--- src/rtl/dram_read_arbiter_if.sv ---
// Signal bundle for the two-requester DRAM read arbiter: requester ports plus
// the read-engine command and data-return path.
interface dram_read_arbiter_if;
    logic        p0_kick, p1_kick;
    logic [31:0] p0_num, p1_num;
    logic [31:0] p0_addr, p1_addr;
    logic        p0_busy, p1_busy;
    logic        p0_done, p1_done;
    logic        p0_we, p1_we;
    logic [31:0] dout;
    logic        grant;
    logic        err;
    logic        m_kick;
    logic [31:0] m_num, m_addr;
    logic        m_busy;
    logic        m_we;
    logic [31:0] m_dout;

    // slave: the arbiter's view
    modport slave (
        input  p0_kick, p1_kick, p0_num, p1_num, p0_addr, p1_addr,
               m_busy, m_we, m_dout,
        output p0_busy, p1_busy, p0_done, p1_done, p0_we, p1_we,
               dout, grant, err, m_kick, m_num, m_addr
    );

    // master: the surrounding requesters and read engine
    modport master (
        output p0_kick, p1_kick, p0_num, p1_num, p0_addr, p1_addr,
               m_busy, m_we, m_dout,
        input  p0_busy, p1_busy, p0_done, p1_done, p0_we, p1_we,
               dout, grant, err, m_kick, m_num, m_addr
    );
endinterface

--- src/rtl/dram_read_arbiter.sv ---
// Two-port round-robin arbiter in front of a single DRAM read engine: captures
// requests, issues one engine command at a time and steers returned words.
module dram_read_arbiter #(
    parameter int unsigned TIMEOUT = 1023
) (
    input  logic               clk,
    input  logic               rst,
    dram_read_arbiter_if.slave bus
);
    typedef enum logic [2:0] {IDLE, ISSUE, WAIT_BUSY, RUN, DONE} state_t;

    state_t           state;
    logic [1:0]       pending;
    logic [1:0][31:0] req_num, req_addr;
    logic             last;
    logic [31:0]      wait_cnt;
    logic [31:0]      word_cnt;
    logic [1:0]       kick;
    logic [1:0][31:0] num_in, addr_in;
    logic             sel;
    logic             xfer;

    assign kick        = {bus.p1_kick, bus.p0_kick};
    assign num_in      = {bus.p1_num, bus.p0_num};
    assign addr_in     = {bus.p1_addr, bus.p0_addr};
    assign bus.p0_busy = pending[0];
    assign bus.p1_busy = pending[1];
    // With both pending, favour the port that was not served last.
    assign sel         = (&pending) ? ~last : pending[1];
    assign xfer        = (state == WAIT_BUSY) || (state == RUN);

    always_ff @(posedge clk) begin
        if (rst) begin
            state       <= IDLE;
            pending     <= '0;
            req_num     <= '0;
            req_addr    <= '0;
            last        <= 1'b1;
            wait_cnt    <= '0;
            word_cnt    <= '0;
            bus.m_kick  <= 1'b0;
            bus.m_num   <= '0;
            bus.m_addr  <= '0;
            bus.p0_done <= 1'b0;
            bus.p1_done <= 1'b0;
            bus.p0_we   <= 1'b0;
            bus.p1_we   <= 1'b0;
            bus.dout    <= '0;
            bus.grant   <= 1'b0;
            bus.err     <= 1'b0;
        end else begin
            bus.m_kick  <= 1'b0;
            bus.p0_done <= 1'b0;
            bus.p1_done <= 1'b0;
            bus.p0_we   <= 1'b0;
            bus.p1_we   <= 1'b0;
            bus.err     <= 1'b0;

            for (int i = 0; i < 2; i++) begin
                if (kick[i] && !pending[i]) begin
                    pending[i]  <= 1'b1;
                    req_num[i]  <= num_in[i];
                    req_addr[i] <= addr_in[i];
                end
            end

            // Words outside a transfer or beyond the requested count are dropped.
            if (bus.m_we) begin
                if (xfer)
                    word_cnt <= word_cnt + 32'd1;
                if (xfer && (word_cnt < bus.m_num)) begin
                    bus.dout <= bus.m_dout;
                    if (bus.grant) bus.p1_we <= 1'b1;
                    else           bus.p0_we <= 1'b1;
                end else begin
                    bus.err <= 1'b1;
                end
            end

            unique case (state)
                IDLE: begin
                    if (pending != 2'b00) begin
                        bus.grant  <= sel;
                        bus.m_num  <= req_num[sel];
                        bus.m_addr <= req_addr[sel];
                        if (req_num[sel] == 32'd0) begin
                            state <= DONE;
                        end else begin
                            state      <= ISSUE;
                            bus.m_kick <= 1'b1;
                        end
                    end
                end
                ISSUE: begin
                    wait_cnt <= '0;
                    state    <= WAIT_BUSY;
                end
                WAIT_BUSY: begin
                    if (bus.m_busy) begin
                        state <= RUN;
                    end else if (wait_cnt == 32'(TIMEOUT - 1)) begin
                        bus.err <= 1'b1;
                        state   <= DONE;
                    end else begin
                        wait_cnt <= wait_cnt + 32'd1;
                    end
                end
                RUN: begin
                    if (!bus.m_busy && (word_cnt >= bus.m_num))
                        state <= DONE;
                end
                DONE: begin
                    if (bus.grant) bus.p1_done <= 1'b1;
                    else           bus.p0_done <= 1'b1;
                    pending[bus.grant] <= 1'b0;
                    last               <= bus.grant;
                    word_cnt           <= '0;
                    state              <= IDLE;
                end
                default: state <= IDLE;
            endcase
        end
    end
endmodule

--- src/flat_wrapper.sv ---
// flat-port wrapper written by rule: the top's interface ports become plain ports
module dram_read_arbiter_flat 
#(
    parameter int unsigned TIMEOUT = 1023
)
  (clk, rst, bus_p0_kick, bus_p1_kick, bus_p0_num, bus_p1_num, bus_p0_addr, bus_p1_addr, bus_m_busy, bus_m_we, bus_m_dout, bus_p0_busy, bus_p1_busy, bus_p0_done, bus_p1_done, bus_p0_we, bus_p1_we, bus_dout, bus_grant, bus_err, bus_m_kick, bus_m_num, bus_m_addr);
  dram_read_arbiter_if bus_i ();
  input  logic clk;
  input  logic rst;
  input wire logic [$bits(bus_i.p0_kick)-1:0] bus_p0_kick;
  input wire logic [$bits(bus_i.p1_kick)-1:0] bus_p1_kick;
  input wire logic [$bits(bus_i.p0_num)-1:0] bus_p0_num;
  input wire logic [$bits(bus_i.p1_num)-1:0] bus_p1_num;
  input wire logic [$bits(bus_i.p0_addr)-1:0] bus_p0_addr;
  input wire logic [$bits(bus_i.p1_addr)-1:0] bus_p1_addr;
  input wire logic [$bits(bus_i.m_busy)-1:0] bus_m_busy;
  input wire logic [$bits(bus_i.m_we)-1:0] bus_m_we;
  input wire logic [$bits(bus_i.m_dout)-1:0] bus_m_dout;
  output wire logic [$bits(bus_i.p0_busy)-1:0] bus_p0_busy;
  output wire logic [$bits(bus_i.p1_busy)-1:0] bus_p1_busy;
  output wire logic [$bits(bus_i.p0_done)-1:0] bus_p0_done;
  output wire logic [$bits(bus_i.p1_done)-1:0] bus_p1_done;
  output wire logic [$bits(bus_i.p0_we)-1:0] bus_p0_we;
  output wire logic [$bits(bus_i.p1_we)-1:0] bus_p1_we;
  output wire logic [$bits(bus_i.dout)-1:0] bus_dout;
  output wire logic [$bits(bus_i.grant)-1:0] bus_grant;
  output wire logic [$bits(bus_i.err)-1:0] bus_err;
  output wire logic [$bits(bus_i.m_kick)-1:0] bus_m_kick;
  output wire logic [$bits(bus_i.m_num)-1:0] bus_m_num;
  output wire logic [$bits(bus_i.m_addr)-1:0] bus_m_addr;
  assign bus_i.p0_kick = bus_p0_kick;
  assign bus_i.p1_kick = bus_p1_kick;
  assign bus_i.p0_num = bus_p0_num;
  assign bus_i.p1_num = bus_p1_num;
  assign bus_i.p0_addr = bus_p0_addr;
  assign bus_i.p1_addr = bus_p1_addr;
  assign bus_i.m_busy = bus_m_busy;
  assign bus_i.m_we = bus_m_we;
  assign bus_i.m_dout = bus_m_dout;
  assign bus_p0_busy = bus_i.p0_busy;
  assign bus_p1_busy = bus_i.p1_busy;
  assign bus_p0_done = bus_i.p0_done;
  assign bus_p1_done = bus_i.p1_done;
  assign bus_p0_we = bus_i.p0_we;
  assign bus_p1_we = bus_i.p1_we;
  assign bus_dout = bus_i.dout;
  assign bus_grant = bus_i.grant;
  assign bus_err = bus_i.err;
  assign bus_m_kick = bus_i.m_kick;
  assign bus_m_num = bus_i.m_num;
  assign bus_m_addr = bus_i.m_addr;
  dram_read_arbiter #(.TIMEOUT(TIMEOUT)) u_core (.clk(clk), .rst(rst), .bus(bus_i));
endmodule
--- config.mk ---
export PLATFORM = ihp-sg13g2
export DESIGN_NAME = dram_read_arbiter_flat
export DESIGN_NICKNAME = d
export VERILOG_FILES = /design/src/rtl/dram_read_arbiter_if.sv /design/src/rtl/dram_read_arbiter.sv /design/src/flat_wrapper.sv
export SDC_FILE = /design/constraint.sdc
export NUM_CORES = 1
export LEC_CHECK = 0
export BUFFER_PORTS_ARGS = -buffer_cell sg13g2_buf_1
export CAP_MARGIN = 15
export CORE_MARGIN = 20
export CORE_UTILIZATION = 55
export DETAILED_ROUTE_END_ITERATION = 8
export GPL_TIMING_DRIVEN = 0
export PLACE_DENSITY = 0.9
export SETUP_SLACK_MARGIN = 0.02
export SYNTH_ARGS = -nofsm -noshare
export SYNTH_HDL_FRONTEND = slang
export SYNTH_SLANG_ARGS = --single-unit
--- constraint.sdc ---
create_clock -name clk -period 3.8 [get_ports clk]
set_clock_uncertainty 0.15 [all_clocks]
set_input_delay 0.76 -clock clk [delete_from_list [all_inputs] [get_ports clk]]
set_output_delay 0.76 -clock clk [all_outputs]
set_load 0.02 [all_outputs]
==> flow_summary_export.csv, run 1 <==
group,metric,value,unit
die,tap_cells,0,
route,wirelength,67.12,mm
power,seqPwrFrac,0.566,
place,dpl.hpwl,53.82,mm
setup_path,critPathMaxFanout,5,
route,wl_metal3,27.04,mm
route,via_per_inst,5.872,
route,vias,13810,
die,rows,57,
layout,syn_to_final_growth,25.57,%
clock_network,postCtsResizedCells,0,
layout,utilization,0.7099,
setup_path,reg2reg_depth,10,
grt,grt-ovfl-total,0,
route,drtIter0Drc,942,
sta,period_needed,2.572,ns
synthesis,ys_types,34,
sta,finalHoldViolCount,0,
sta,maxSlewHeadroom,0.8433,
setup_path,crit_required,3.83,ns
grt,grt_antenna_before_repair,0,
sta,tns,0,ns
setup_path,end_kind,"flip-flop",
grt,grt_pass1_wl,100.4,mm
clock_network,clockBufferDepth,3,
sta,whs,0.1488,ns
clock_network,cts_hold_buf,0,
place,place_congestion,0.5777,
clock_network,htree_levels,3,
route,wl_per_cell,28.55,µm
clock_network,root_buffer,"buf_8",
power,p_per_area,244.8,nW/µm²
setup_path,crit_path_frequent_cell,"nor4_2",
sta,finalCritPeriodShare,0.6768,
setup_path,crit_path_start_kind,"input pin",
sta,final_max_slew_viol_count,0,
power,power.internal,6617,µW
setup_path,crit_family,"simple AND/OR/NAND/NOR gates",
layout,nFillCells,2073,
layout,ff_latch_area,14750,µm²
synthesis,yosys_warnings,1,
job,drv_cap,0,
run_status,status,"finished, final reports clean",
clock_network,cts_tree,"built",
power,vdd_drop_max,5.453,mV
power,p_sw,1631,µW
synthesis,ys_seq_area_frac,0.5494,
layout,drive_above_1_share,0.02765,
layout,nNetsFinal,2516,
power,p_clk_frac,0.318,
power,swShare,0.1977,
sta,fanout_violations,0,
clock_network,numCtsBuffers,47,
sta,max_freq,388.8,MHz
route,wl_metal2,34.88,mm
die,core_area,47470,µm²
setup_path,worstSetupPathType,"in2reg",
synthesis,netlist_area,26840,µm²
setup_path,slowest_stage,"nor4_2",
route,wl_metal4,5.184,mm
clock_network,cts.sinks,301,
clock_network,post-cts-setup-buffers,0,
layout,final_cell_mix,"474 x buf_1, 328 x nand2_1, 301 x dfrbpq_1, 301 x tiehi, 207 x nor2_1",
grt,grt_max_degree,11,
synthesis,synth_cells,1638,
setup_path,crit_chain,"buf_1 -> nand3b_1 -> nor4_2 -> and4_2 -> nand4_1 -> nor4_2 -> nand3_1 -> xor2_1 -> nor2_2",
layout,multiInputGateArea,10950,µm²
route,dr.pass1.iters,5,
layout,antennaDiodeCount,0,
route,drc,0,
die,start_util,0.5654,
sta,setup_viol,0,
min_path,whs_path_depth,2,
die,die_x,260.9,µm
route,final_antenna_net_count,0,
setup_path,worstPathArrival,2.60,ns
setup_path,critPathBufInv,1,
place,port_buffers,269,
grt,grt_pass1_vias,13640,
die,chipHeight,260.9,µm
power,power_leakage,1.067,µW
place,dp_slack,1.000,ns
min_path,holdCritPathClass,"reg2reg",
sta,worstMarginPinSlew,0.3930,ns
die,pin_count,271,
power,power.share.combinational,0.115,
place,place_area,31640,µm²
grt,grtUsageTotal,0.1271,
layout,fin_area,33700,µm²
clock_network,insertion_delay,0.30,ns
layout,mostFrequentLayoutCell,"buf_1",
synthesis,yosys_register_bits,301,
clock_network,clkTransAtPathRegs,0.03,ns
setup_path,cpPeakStageDelay,0.32,ns
synthesis,postSynthAreaPerCell,16.38,µm²
sta,fin_ws,1.228,ns
sta,rsz0062_at_grt,"no",
die,dieArea,68070,µm²
setup_path,cp.depth,9,
## worst reg2reg max path: stages (launching register included)
cell      delay [ns]
dfrbpq_1        0.19
buf_8           0.08
buf_1           0.18
nand3b_1        0.33
nor4_2          0.32
and4_2          0.28
nand4_1         0.26
nor4_2          0.27
nand3_1         0.14
xor2_1          0.14
nor2_2          0.06
## cell type report
cell class	instances	share of cell area
clock buffers	50	0.06084
multi-input cells	1180	0.3250
inverters	37	0.005976
plain buffers	119	0.02767
tie cells	301	0.06482
repair buffers	363	0.07817
flip-flops and latches	301	0.4375
## cells in the mapped netlist, drive strengths merged
cell type / number / share of area
inv: 37 / 0.0075
and4: 9 / 0.0049
a22oi: 4 / 0.0016
or4: 2 / 0.0011
nand3b: 7 / 0.0033
a221oi: 8 / 0.0043
nor2b: 32 / 0.011
a21oi: 205 / 0.069
or2: 4 / 0.0014
nor2: 208 / 0.056
nor4: 31 / 0.014
xor2: 31 / 0.017
dfrbpq: 301 / 0.55
nand3: 24 / 0.0081
nand2: 328 / 0.089
nor3: 76 / 0.026
a21o: 5 / 0.0024
tiehi: 1 / 0.00027
xnor2: 24 / 0.013
or3: 4 / 0.0019
mux2: 64 / 0.043
and2: 5 / 0.0017
nand4: 20 / 0.0081
o21ai: 32 / 0.011
nand2b: 51 / 0.017
buf: 119 / 0.035
and3: 6 / 0.0028
## power by group through the flow
stage               Combinational (µW)  Clock [µW]  Sequential, µW
floorplan                          489           0            4740
global placement                   840           0            4690
detailed placement                 922           0            4700
CTS                                935        2630            4670
global route                      1040        2730            4690
finish                             953        2630            4670
## stage by stage
step                      power [µW]  std cells
after global placement          5532       2207
final                           8250       2351
after global routing            8464       2351
after detailed placement        5624       2299
after CTS                       8238       2349
after floorplan                 5234       1938
## layer usage
metal   part of all wire  up-vias  track usage
Metal3              0.40      655       0.1815
Metal1                 -     6827            -
Metal4             0.077        4      0.01522
Metal5           0.00025        -            0
Metal2              0.52     6319       0.3293
## cell families after synthesis
family,after synthesis,share of synthesized area
multiplexers,64,0.04327
AO/OA/AOI/OAI,254,0.08842
other,1,0.0002704
XOR/XNOR,55,0.02975
AND/OR/NAND/NOR,807,0.2466
flip-flops,301,0.5494
buffers and inverters,156,0.04225
## sequential cells by signal, indices dropped and copies added (netlist names), 2 cells and up
name               cells
u_core.req_num        64
u_core.bus.m_num      32
u_core.wait_cnt       32
u_core.pending         2
u_core.bus.dout       32
u_core.state           3
u_core.req_addr       64
u_core.bus.m_addr     32
u_core.word_cnt       32
## worst paths after layout
check | start | to | slack, ns
setup / recovery | bus_m_we | u_core.word_cnt[23]$_SDFFE_PP0P_ | 1.23
hold reg to reg | u_core.req_addr[42]$_SDFFE_PP0P_ | u_core.req_addr[42]$_SDFFE_PP0P_ | 0.15
hold / removal | u_core.req_addr[42]$_SDFFE_PP0P_ | u_core.req_addr[42]$_SDFFE_PP0P_ | 0.15
setup reg to reg | u_core.state[1]$_SDFFE_PP0P_ | u_core.word_cnt[23]$_SDFFE_PP0P_ | 1.29
Power figures use the tool's default switching activity.
==> run 2: changes to the inputs <==
==> constraint.sdc (replaced) <==
create_clock -name clk -period 2.6 [get_ports clk]
set_clock_uncertainty 0.15 [all_clocks]
set_input_delay 0.52 -clock clk [delete_from_list [all_inputs] [get_ports clk]]
set_output_delay 0.52 -clock clk [all_outputs]
set_load 0.02 [all_outputs]
==> flow_summary_export.csv, run 2 (synthesis results as in run 1) <==
group,metric,value,unit
clock_network,cts.sinks,301,
die,start_util,0.5654,
clock_network,numCtsBuffers,47,
route,drtIter0Drc,880,
power,p_sw,2388,µW
power,p_clk_frac,0.318,
setup_path,worstSetupStartpoint,"u_core.word_cnt[5]$_SDFFE_PP0P_",
power,power.share.combinational,0.116,
route,wirelength,67.19,mm
sta,whs,0.1487,ns
min_path,holdCritPathClass,"reg2reg",
power,swShare,0.1980,
place,port_buffers,269,
die,tap_cells,0,
sta,period_needed,2.331,ns
route,drc,0,
sta,final_max_slew_viol_count,0,
layout,multiInputGateArea,10950,µm²
route,final_antenna_net_count,0,
sta,setup_viol,0,
sta,tns,0,ns
setup_path,slowest_stage,"a221oi_1",
sta,finalHoldViolCount,0,
place,dpl.hpwl,53.82,mm
setup_path,cp-endpoint,"u_core.bus.dout[27]$_SDFFE_PP0P_",
power,vdd_drop_max,7.973,mV
setup_path,timing.rr.end,"u_core.bus.dout[27]$_SDFFE_PP0P_",
sta,max_freq,428.9,MHz
setup_path,crit_path_frequent_cell,"buf_1",
layout,ff_latch_area,14750,µm²
die,chipHeight,260.9,µm
layout,final_cell_mix,"472 x buf_1, 328 x nand2_1, 301 x dfrbpq_1, 301 x tiehi, 207 x nor2_1",
grt,grtUsageTotal,0.1271,
clock_network,cts_tree,"built",
die,pin_count,271,
layout,nNetsFinal,2518,
grt,grt_pass1_vias,13640,
place,place_congestion,0.5777,
clock_network,clkTransAtPathRegs,0.03,ns
layout,nFillCells,2073,
clock_network,clockBufferDepth,3,
power,seqPwrFrac,0.566,
setup_path,r2r-start,"u_core.word_cnt[5]$_SDFFE_PP0P_",
setup_path,worst-r2r-setup-slack,0.27,ns
clock_network,cts_hold_buf,0,
setup_path,end_kind,"flip-flop",
layout,mostFrequentLayoutCell,"buf_1",
power,power.internal,9674,µW
setup_path,crit_chain,"buf_1 -> nor2b_1 -> a22oi_1 -> or4_1 -> a21oi_1 -> o21ai_1 -> a221oi_1 -> buf_1 -> buf_2 -> buf_2 -> buf_1 -> buf_1 -> nand2_1 -> a21oi_1",
route,via_per_inst,5.867,
sta,maxSlewHeadroom,0.8539,
clock_network,root_buffer,"buf_8",
grt,grt-ovfl-total,0,
sta,worstMarginPinSlew,0.3665,ns
setup_path,cpPeakStageDelay,0.22,ns
run_status,status,"finished, final reports clean",
die,rows,57,
sta,fanout_violations,0,
grt,grt_antenna_before_repair,0,
setup_path,worstPathArrival,2.35,ns
die,core_area,47470,µm²
grt,grt_pass1_wl,100.4,mm
setup_path,worstSetupPathType,"reg2reg",
die,dieArea,68070,µm²
power,p_per_area,357.7,nW/µm²
sta,finalCritPeriodShare,0.8966,
route,wl_per_cell,28.56,µm
layout,largestRegisters,"u_core.req_addr: 64 flops, u_core.req_num: 64 flops",
grt,grt_max_degree,11,
setup_path,crit_required,2.62,ns
route,vias,13800,
layout,drive_above_1_share,0.02932,
layout,syn_to_final_growth,25.67,%
setup_path,critPathMaxFanout,8,
clock_network,insertion_delay,0.31,ns
setup_path,crit_path_start_kind,"flip-flop",
route,dr.pass1.iters,5,
die,die_x,260.9,µm
layout,antennaDiodeCount,0,
sta,rsz0062_at_grt,"no",
power,power_leakage,1.066,µW
clock_network,htree_levels,3,
job,drv_cap,0,
setup_path,reg2reg_depth,14,
## run 2: changes by cell type in the layout (fill, tap and decap cells not counted)
cell   change
buf_1      -2
buf_2      +3
buf_4      +1
## run 2: power by group through the flow
| stage | clock, µW | sequential [µW] | combinational, µW |
|---|---|---|---|
| after floorplan | 0 | 6930 | 715 |
| after global placement | 0 | 6860 | 1230 |
| after detailed placement | 0 | 6870 | 1350 |
| after CTS | 3850 | 6830 | 1370 |
| after global routing | 4000 | 6850 | 1530 |
| final | 3840 | 6830 | 1390 |
## run 2: worst max-delay path, delay by kind of cell, from the launching register on
kind | cells | cell delay, ns
buffers and inverters | 6 | 0.82
AND/OR/NAND/NOR | 3 | 0.42
AO/OA/AOI/OAI | 5 | 0.64
flip-flops | 1 | 0.16
## run 2: what timing repair did
action / CTS / global route
gates resized for setup: 0 / 3
endpoints found under the hold margin: 0 / 0
endpoints found under the setup margin: 0 / 25
setup buffers: 0 / 2
## run 2: per-layer routing
layer / vias to the layer above / share of wire / wire [µm] / global-route usage
Metal4: 8 / 0.076 / 5135 / 0.01522
Metal2: 6328 / 0.52 / 34900 / 0.3293
Metal1: 6837 / - / - / -
Metal5: - / 0.00021 / 14 / 0
Metal3: 631 / 0.40 / 27140 / 0.1815
## run 2: how the worst min path moves through the flow
stage | to | cells past startpoint | startpoint | slack, ns
detailed placement | u_core.bus.dout[2]$_SDFFE_PP0P_ | 2 | u_core.bus.dout[2]$_SDFFE_PP0P_ | 0.14
global route | u_core.req_addr[49]$_SDFFE_PP0P_ | 2 | u_core.req_addr[49]$_SDFFE_PP0P_ | 0.16
finish | u_core.req_addr[42]$_SDFFE_PP0P_ | 2 | u_core.req_addr[42]$_SDFFE_PP0P_ | 0.15
global placement | u_core.req_addr[51]$_SDFFE_PP0P_ | 2 | u_core.req_addr[51]$_SDFFE_PP0P_ | 0.14
floorplan | u_core.req_addr[0]$_SDFFE_PP0P_ | 2 | u_core.req_addr[0]$_SDFFE_PP0P_ | 0.13
CTS | u_core.req_addr[43]$_SDFFE_PP0P_ | 2 | u_core.req_addr[43]$_SDFFE_PP0P_ | 0.15
## run 2: layout make-up
| class | count | share of cell area |
|---|---|---|
| multi-input cells | 1180 | 0.3247 |
| plain buffers | 119 | 0.02765 |
| inverters | 37 | 0.005971 |
| clock buffers | 50 | 0.06079 |
| repair buffers | 365 | 0.07892 |
| tie cells | 301 | 0.06477 |
| flip-flops and latches | 301 | 0.4372 |
## run 2: per-stage QoR
| step | setup WS, ns | std cells | util | power, µW | area (µm²) |
|---|---|---|---|---|---|
| 6_report | 0.2687 | 2353 | 0.7105 | 12060 | 33730 |
| 5_1_grt | 0.02048 | 2353 | 0.7105 | 12370 | 33730 |
| 4_1_cts | 0.1348 | 2349 | 0.7096 | 12040 | 33690 |
| 3_5_place_dp | 0.04026 | 2299 | 0.6664 | 8219 | 31640 |
| 3_3_place_gp | 0.03509 | 2207 | 0.6524 | 8085 | 30970 |
| 2_1_floorplan | 0.5132 | 1938 | - | 7649 | 29020 |
==> run 3: changes to the inputs <==
--- a/config.mk
+++ b/config.mk
@@ -5,13 +5,13 @@
 export SDC_FILE = /design/constraint.sdc
 export NUM_CORES = 1
 export LEC_CHECK = 0
-export BUFFER_PORTS_ARGS = -buffer_cell sg13g2_buf_1
 export CAP_MARGIN = 15
 export CORE_MARGIN = 20
 export CORE_UTILIZATION = 55
 export DETAILED_ROUTE_END_ITERATION = 8
+export DONT_BUFFER_PORTS = 1
 export GPL_TIMING_DRIVEN = 0
-export PLACE_DENSITY = 0.9
+export PLACE_DENSITY = 0.84
 export SETUP_SLACK_MARGIN = 0.02
 export SYNTH_ARGS = -nofsm -noshare
 export SYNTH_HDL_FRONTEND = slang
==> flow_summary_export.csv, run 3 (synthesis results as in run 1) <==
group,metric,value,unit
place,port_buffers,0,
die,die_x,260.9,µm
job,drv_cap,0,
setup_path,crit_path_frequent_cell,"buf_1",
min_path,worstHoldStart,"u_core.req_addr[6]$_SDFFE_PP0P_",
power,vdd_drop_max,7.450,mV
setup_path,crit_chain,"inv_1 -> a221oi_1 -> a21oi_1 -> a221oi_1 -> o21ai_1 -> a221oi_1 -> buf_1 -> buf_2 -> buf_1 -> buf_1 -> buf_1 -> nand2b_1 -> a21oi_1",
sta,setup_viol,0,
setup_path,cpPeakStageDelay,0.30,ns
route,drc,0,
power,p_per_area,374.4,nW/µm²
clock_network,cts_tree,"built",
power,power_leakage,1.146,µW
clock_network,clockBufferDepth,3,
die,tap_cells,0,
sta,maxSlewHeadroom,0.8566,
grt,grt_pass1_vias,12330,
layout,syn_to_final_growth,18.36,%
setup_path,end_kind,"flip-flop",
layout,antennaDiodeCount,0,
route,drtIter0Drc,796,
layout,multiInputGateArea,10950,µm²
clock_network,htree_levels,3,
layout,utilization,0.6692,
setup_path,critPathMaxFanout,8,
setup_path,r2r-start,"u_core.bus.m_num[11]$_SDFFE_PP0P_",
layout,nNetsFinal,2249,
sta,tns,0,ns
die,start_util,0.5654,
sta,fanout_violations,0,
grt,grt-ovfl-total,0,
layout,final_cell_mix,"328 x nand2_1, 301 x dfrbpq_1, 301 x tiehi",
layout,nFillCells,2277,
clock_network,numCtsBuffers,47,
setup_path,slowest_stage,"dfrbpq_1",
sta,finalCritPeriodShare,0.9011,
min_path,holdCritPathClass,"reg2reg",
sta,worstMarginPinSlew,0.3595,ns
route,wl_per_cell,29.93,µm
die,rows,57,
route,final_antenna_net_count,0,
layout,drive_above_1_share,0.03215,
clock_network,insertion_delay,0.31,ns
setup_path,crit_family,"compound AO/OA/AOI/OAI gates",
route,via_per_inst,6.010,
die,chipHeight,260.9,µm
run_status,status,"finished, final reports clean",
place,place_area,29660,µm²
setup_path,worstSetupStartpoint,"u_core.bus.m_num[11]$_SDFFE_PP0P_",
route,dr.pass1.iters,5,
place,dpl.hpwl,50.55,mm
setup_path,worstPathArrival,2.37,ns
power,total_power,11890,µW
grt,grt_pass1_wl,92.46,mm
grt,grt_antenna_before_repair,0,
layout,fin_area,31770,µm²
setup_path,crit_path_start_kind,"flip-flop",
sta,period_needed,2.343,ns
die,core_area,47470,µm²
sta,rsz0062_at_grt,"no",
route,vias,12520,
die,pin_count,271,
die,dieArea,68070,µm²
route,wirelength,62.37,mm
layout,mostFrequentLayoutCell,"nand2_1",
layout,largestRegisters,"u_core.req_addr: 64 flops, u_core.req_num: 64 flops",
place,place_congestion,0.5694,
layout,ff_latch_area,14750,µm²
grt,grt_max_degree,11,
sta,finalHoldViolCount,0,
grt,grtUsageTotal,0.1183,
clock_network,cts_hold_buf,0,
setup_path,critPathBufInv,6,
clock_network,cts.sinks,301,
sta,max_freq,426.8,MHz
setup_path,crit_required,2.63,ns
setup_path,worstSetupPathType,"reg2reg",
clock_network,clkTransAtPathRegs,0.03,ns
clock_network,root_buffer,"buf_8",
sta,final_max_slew_viol_count,0,
==> run 3: cell types whose count changed in the layout (fill, tap and decap cells not counted), sizes merged <==
cell  previous run  this run
buf            534       265
==> run 3: per-layer routing <==
metal   track usage  wire length [µm]  vias to the layer above
Metal5            0                76                        -
Metal4     0.003411              3077                        6
Metal3       0.1773             26170                      441
Metal2       0.3068             33040                     5775
Metal1            -                 -                     6302
==> run 3: area by class of cell <==
class / instances / share of cell area
Multi-Input combinational cell: 1180 / 0.3448
Sequential cell: 301 / 0.4642
Timing Repair Buffer: 96 / 0.02205
Inverter: 37 / 0.006340
Buffer: 119 / 0.02936
Tie cell: 301 / 0.06877
Clock buffer: 50 / 0.06454
==> run 3: what timing repair did <==
action,in CTS,in global routing
resized for setup,0,1
setup endpoints to repair,0,3
setup buffers,0,2
==> run 3: final timing paths <==
check	end	slack, ns	cells after the start
worst max-delay path	u_core.bus.dout[6]$_SDFFE_PP0P_	0.26	13
worst min-delay path	u_core.req_addr[6]$_SDFFE_PP0P_	0.15	2
worst max register to register	u_core.bus.dout[6]$_SDFFE_PP0P_	0.26	13
worst min register to register	u_core.req_addr[6]$_SDFFE_PP0P_	0.15	2
==> run 3: worst min-delay path, delay by kind of cell, from the launching register on <==
family,cells,cell delay [ns]
flip-flops,1,0.17
AO/OA/AOI/OAI,1,0.05
AND/OR/NAND/NOR,1,0.04
==> run 3: report_power, final <==
group	internal (µW)	total [µW]	switching [µW]
logic	390	1050	663
clock network	2510	3850	1340
registers	6680	6990	311
total	9580	11900	2310
==> run 3: stage by stage <==
step	setup slack [ns]	hold slack, ns	cells
final	0.2572	0.1459	2084
after global routing	0.02536	0.1281	2084
after CTS	0.1947	0.1438	2077
after detailed placement	0.1396	0.1386	2027
after global placement	0.1468	0.1359	1938
after floorplan	0.5132	0.1273	1938
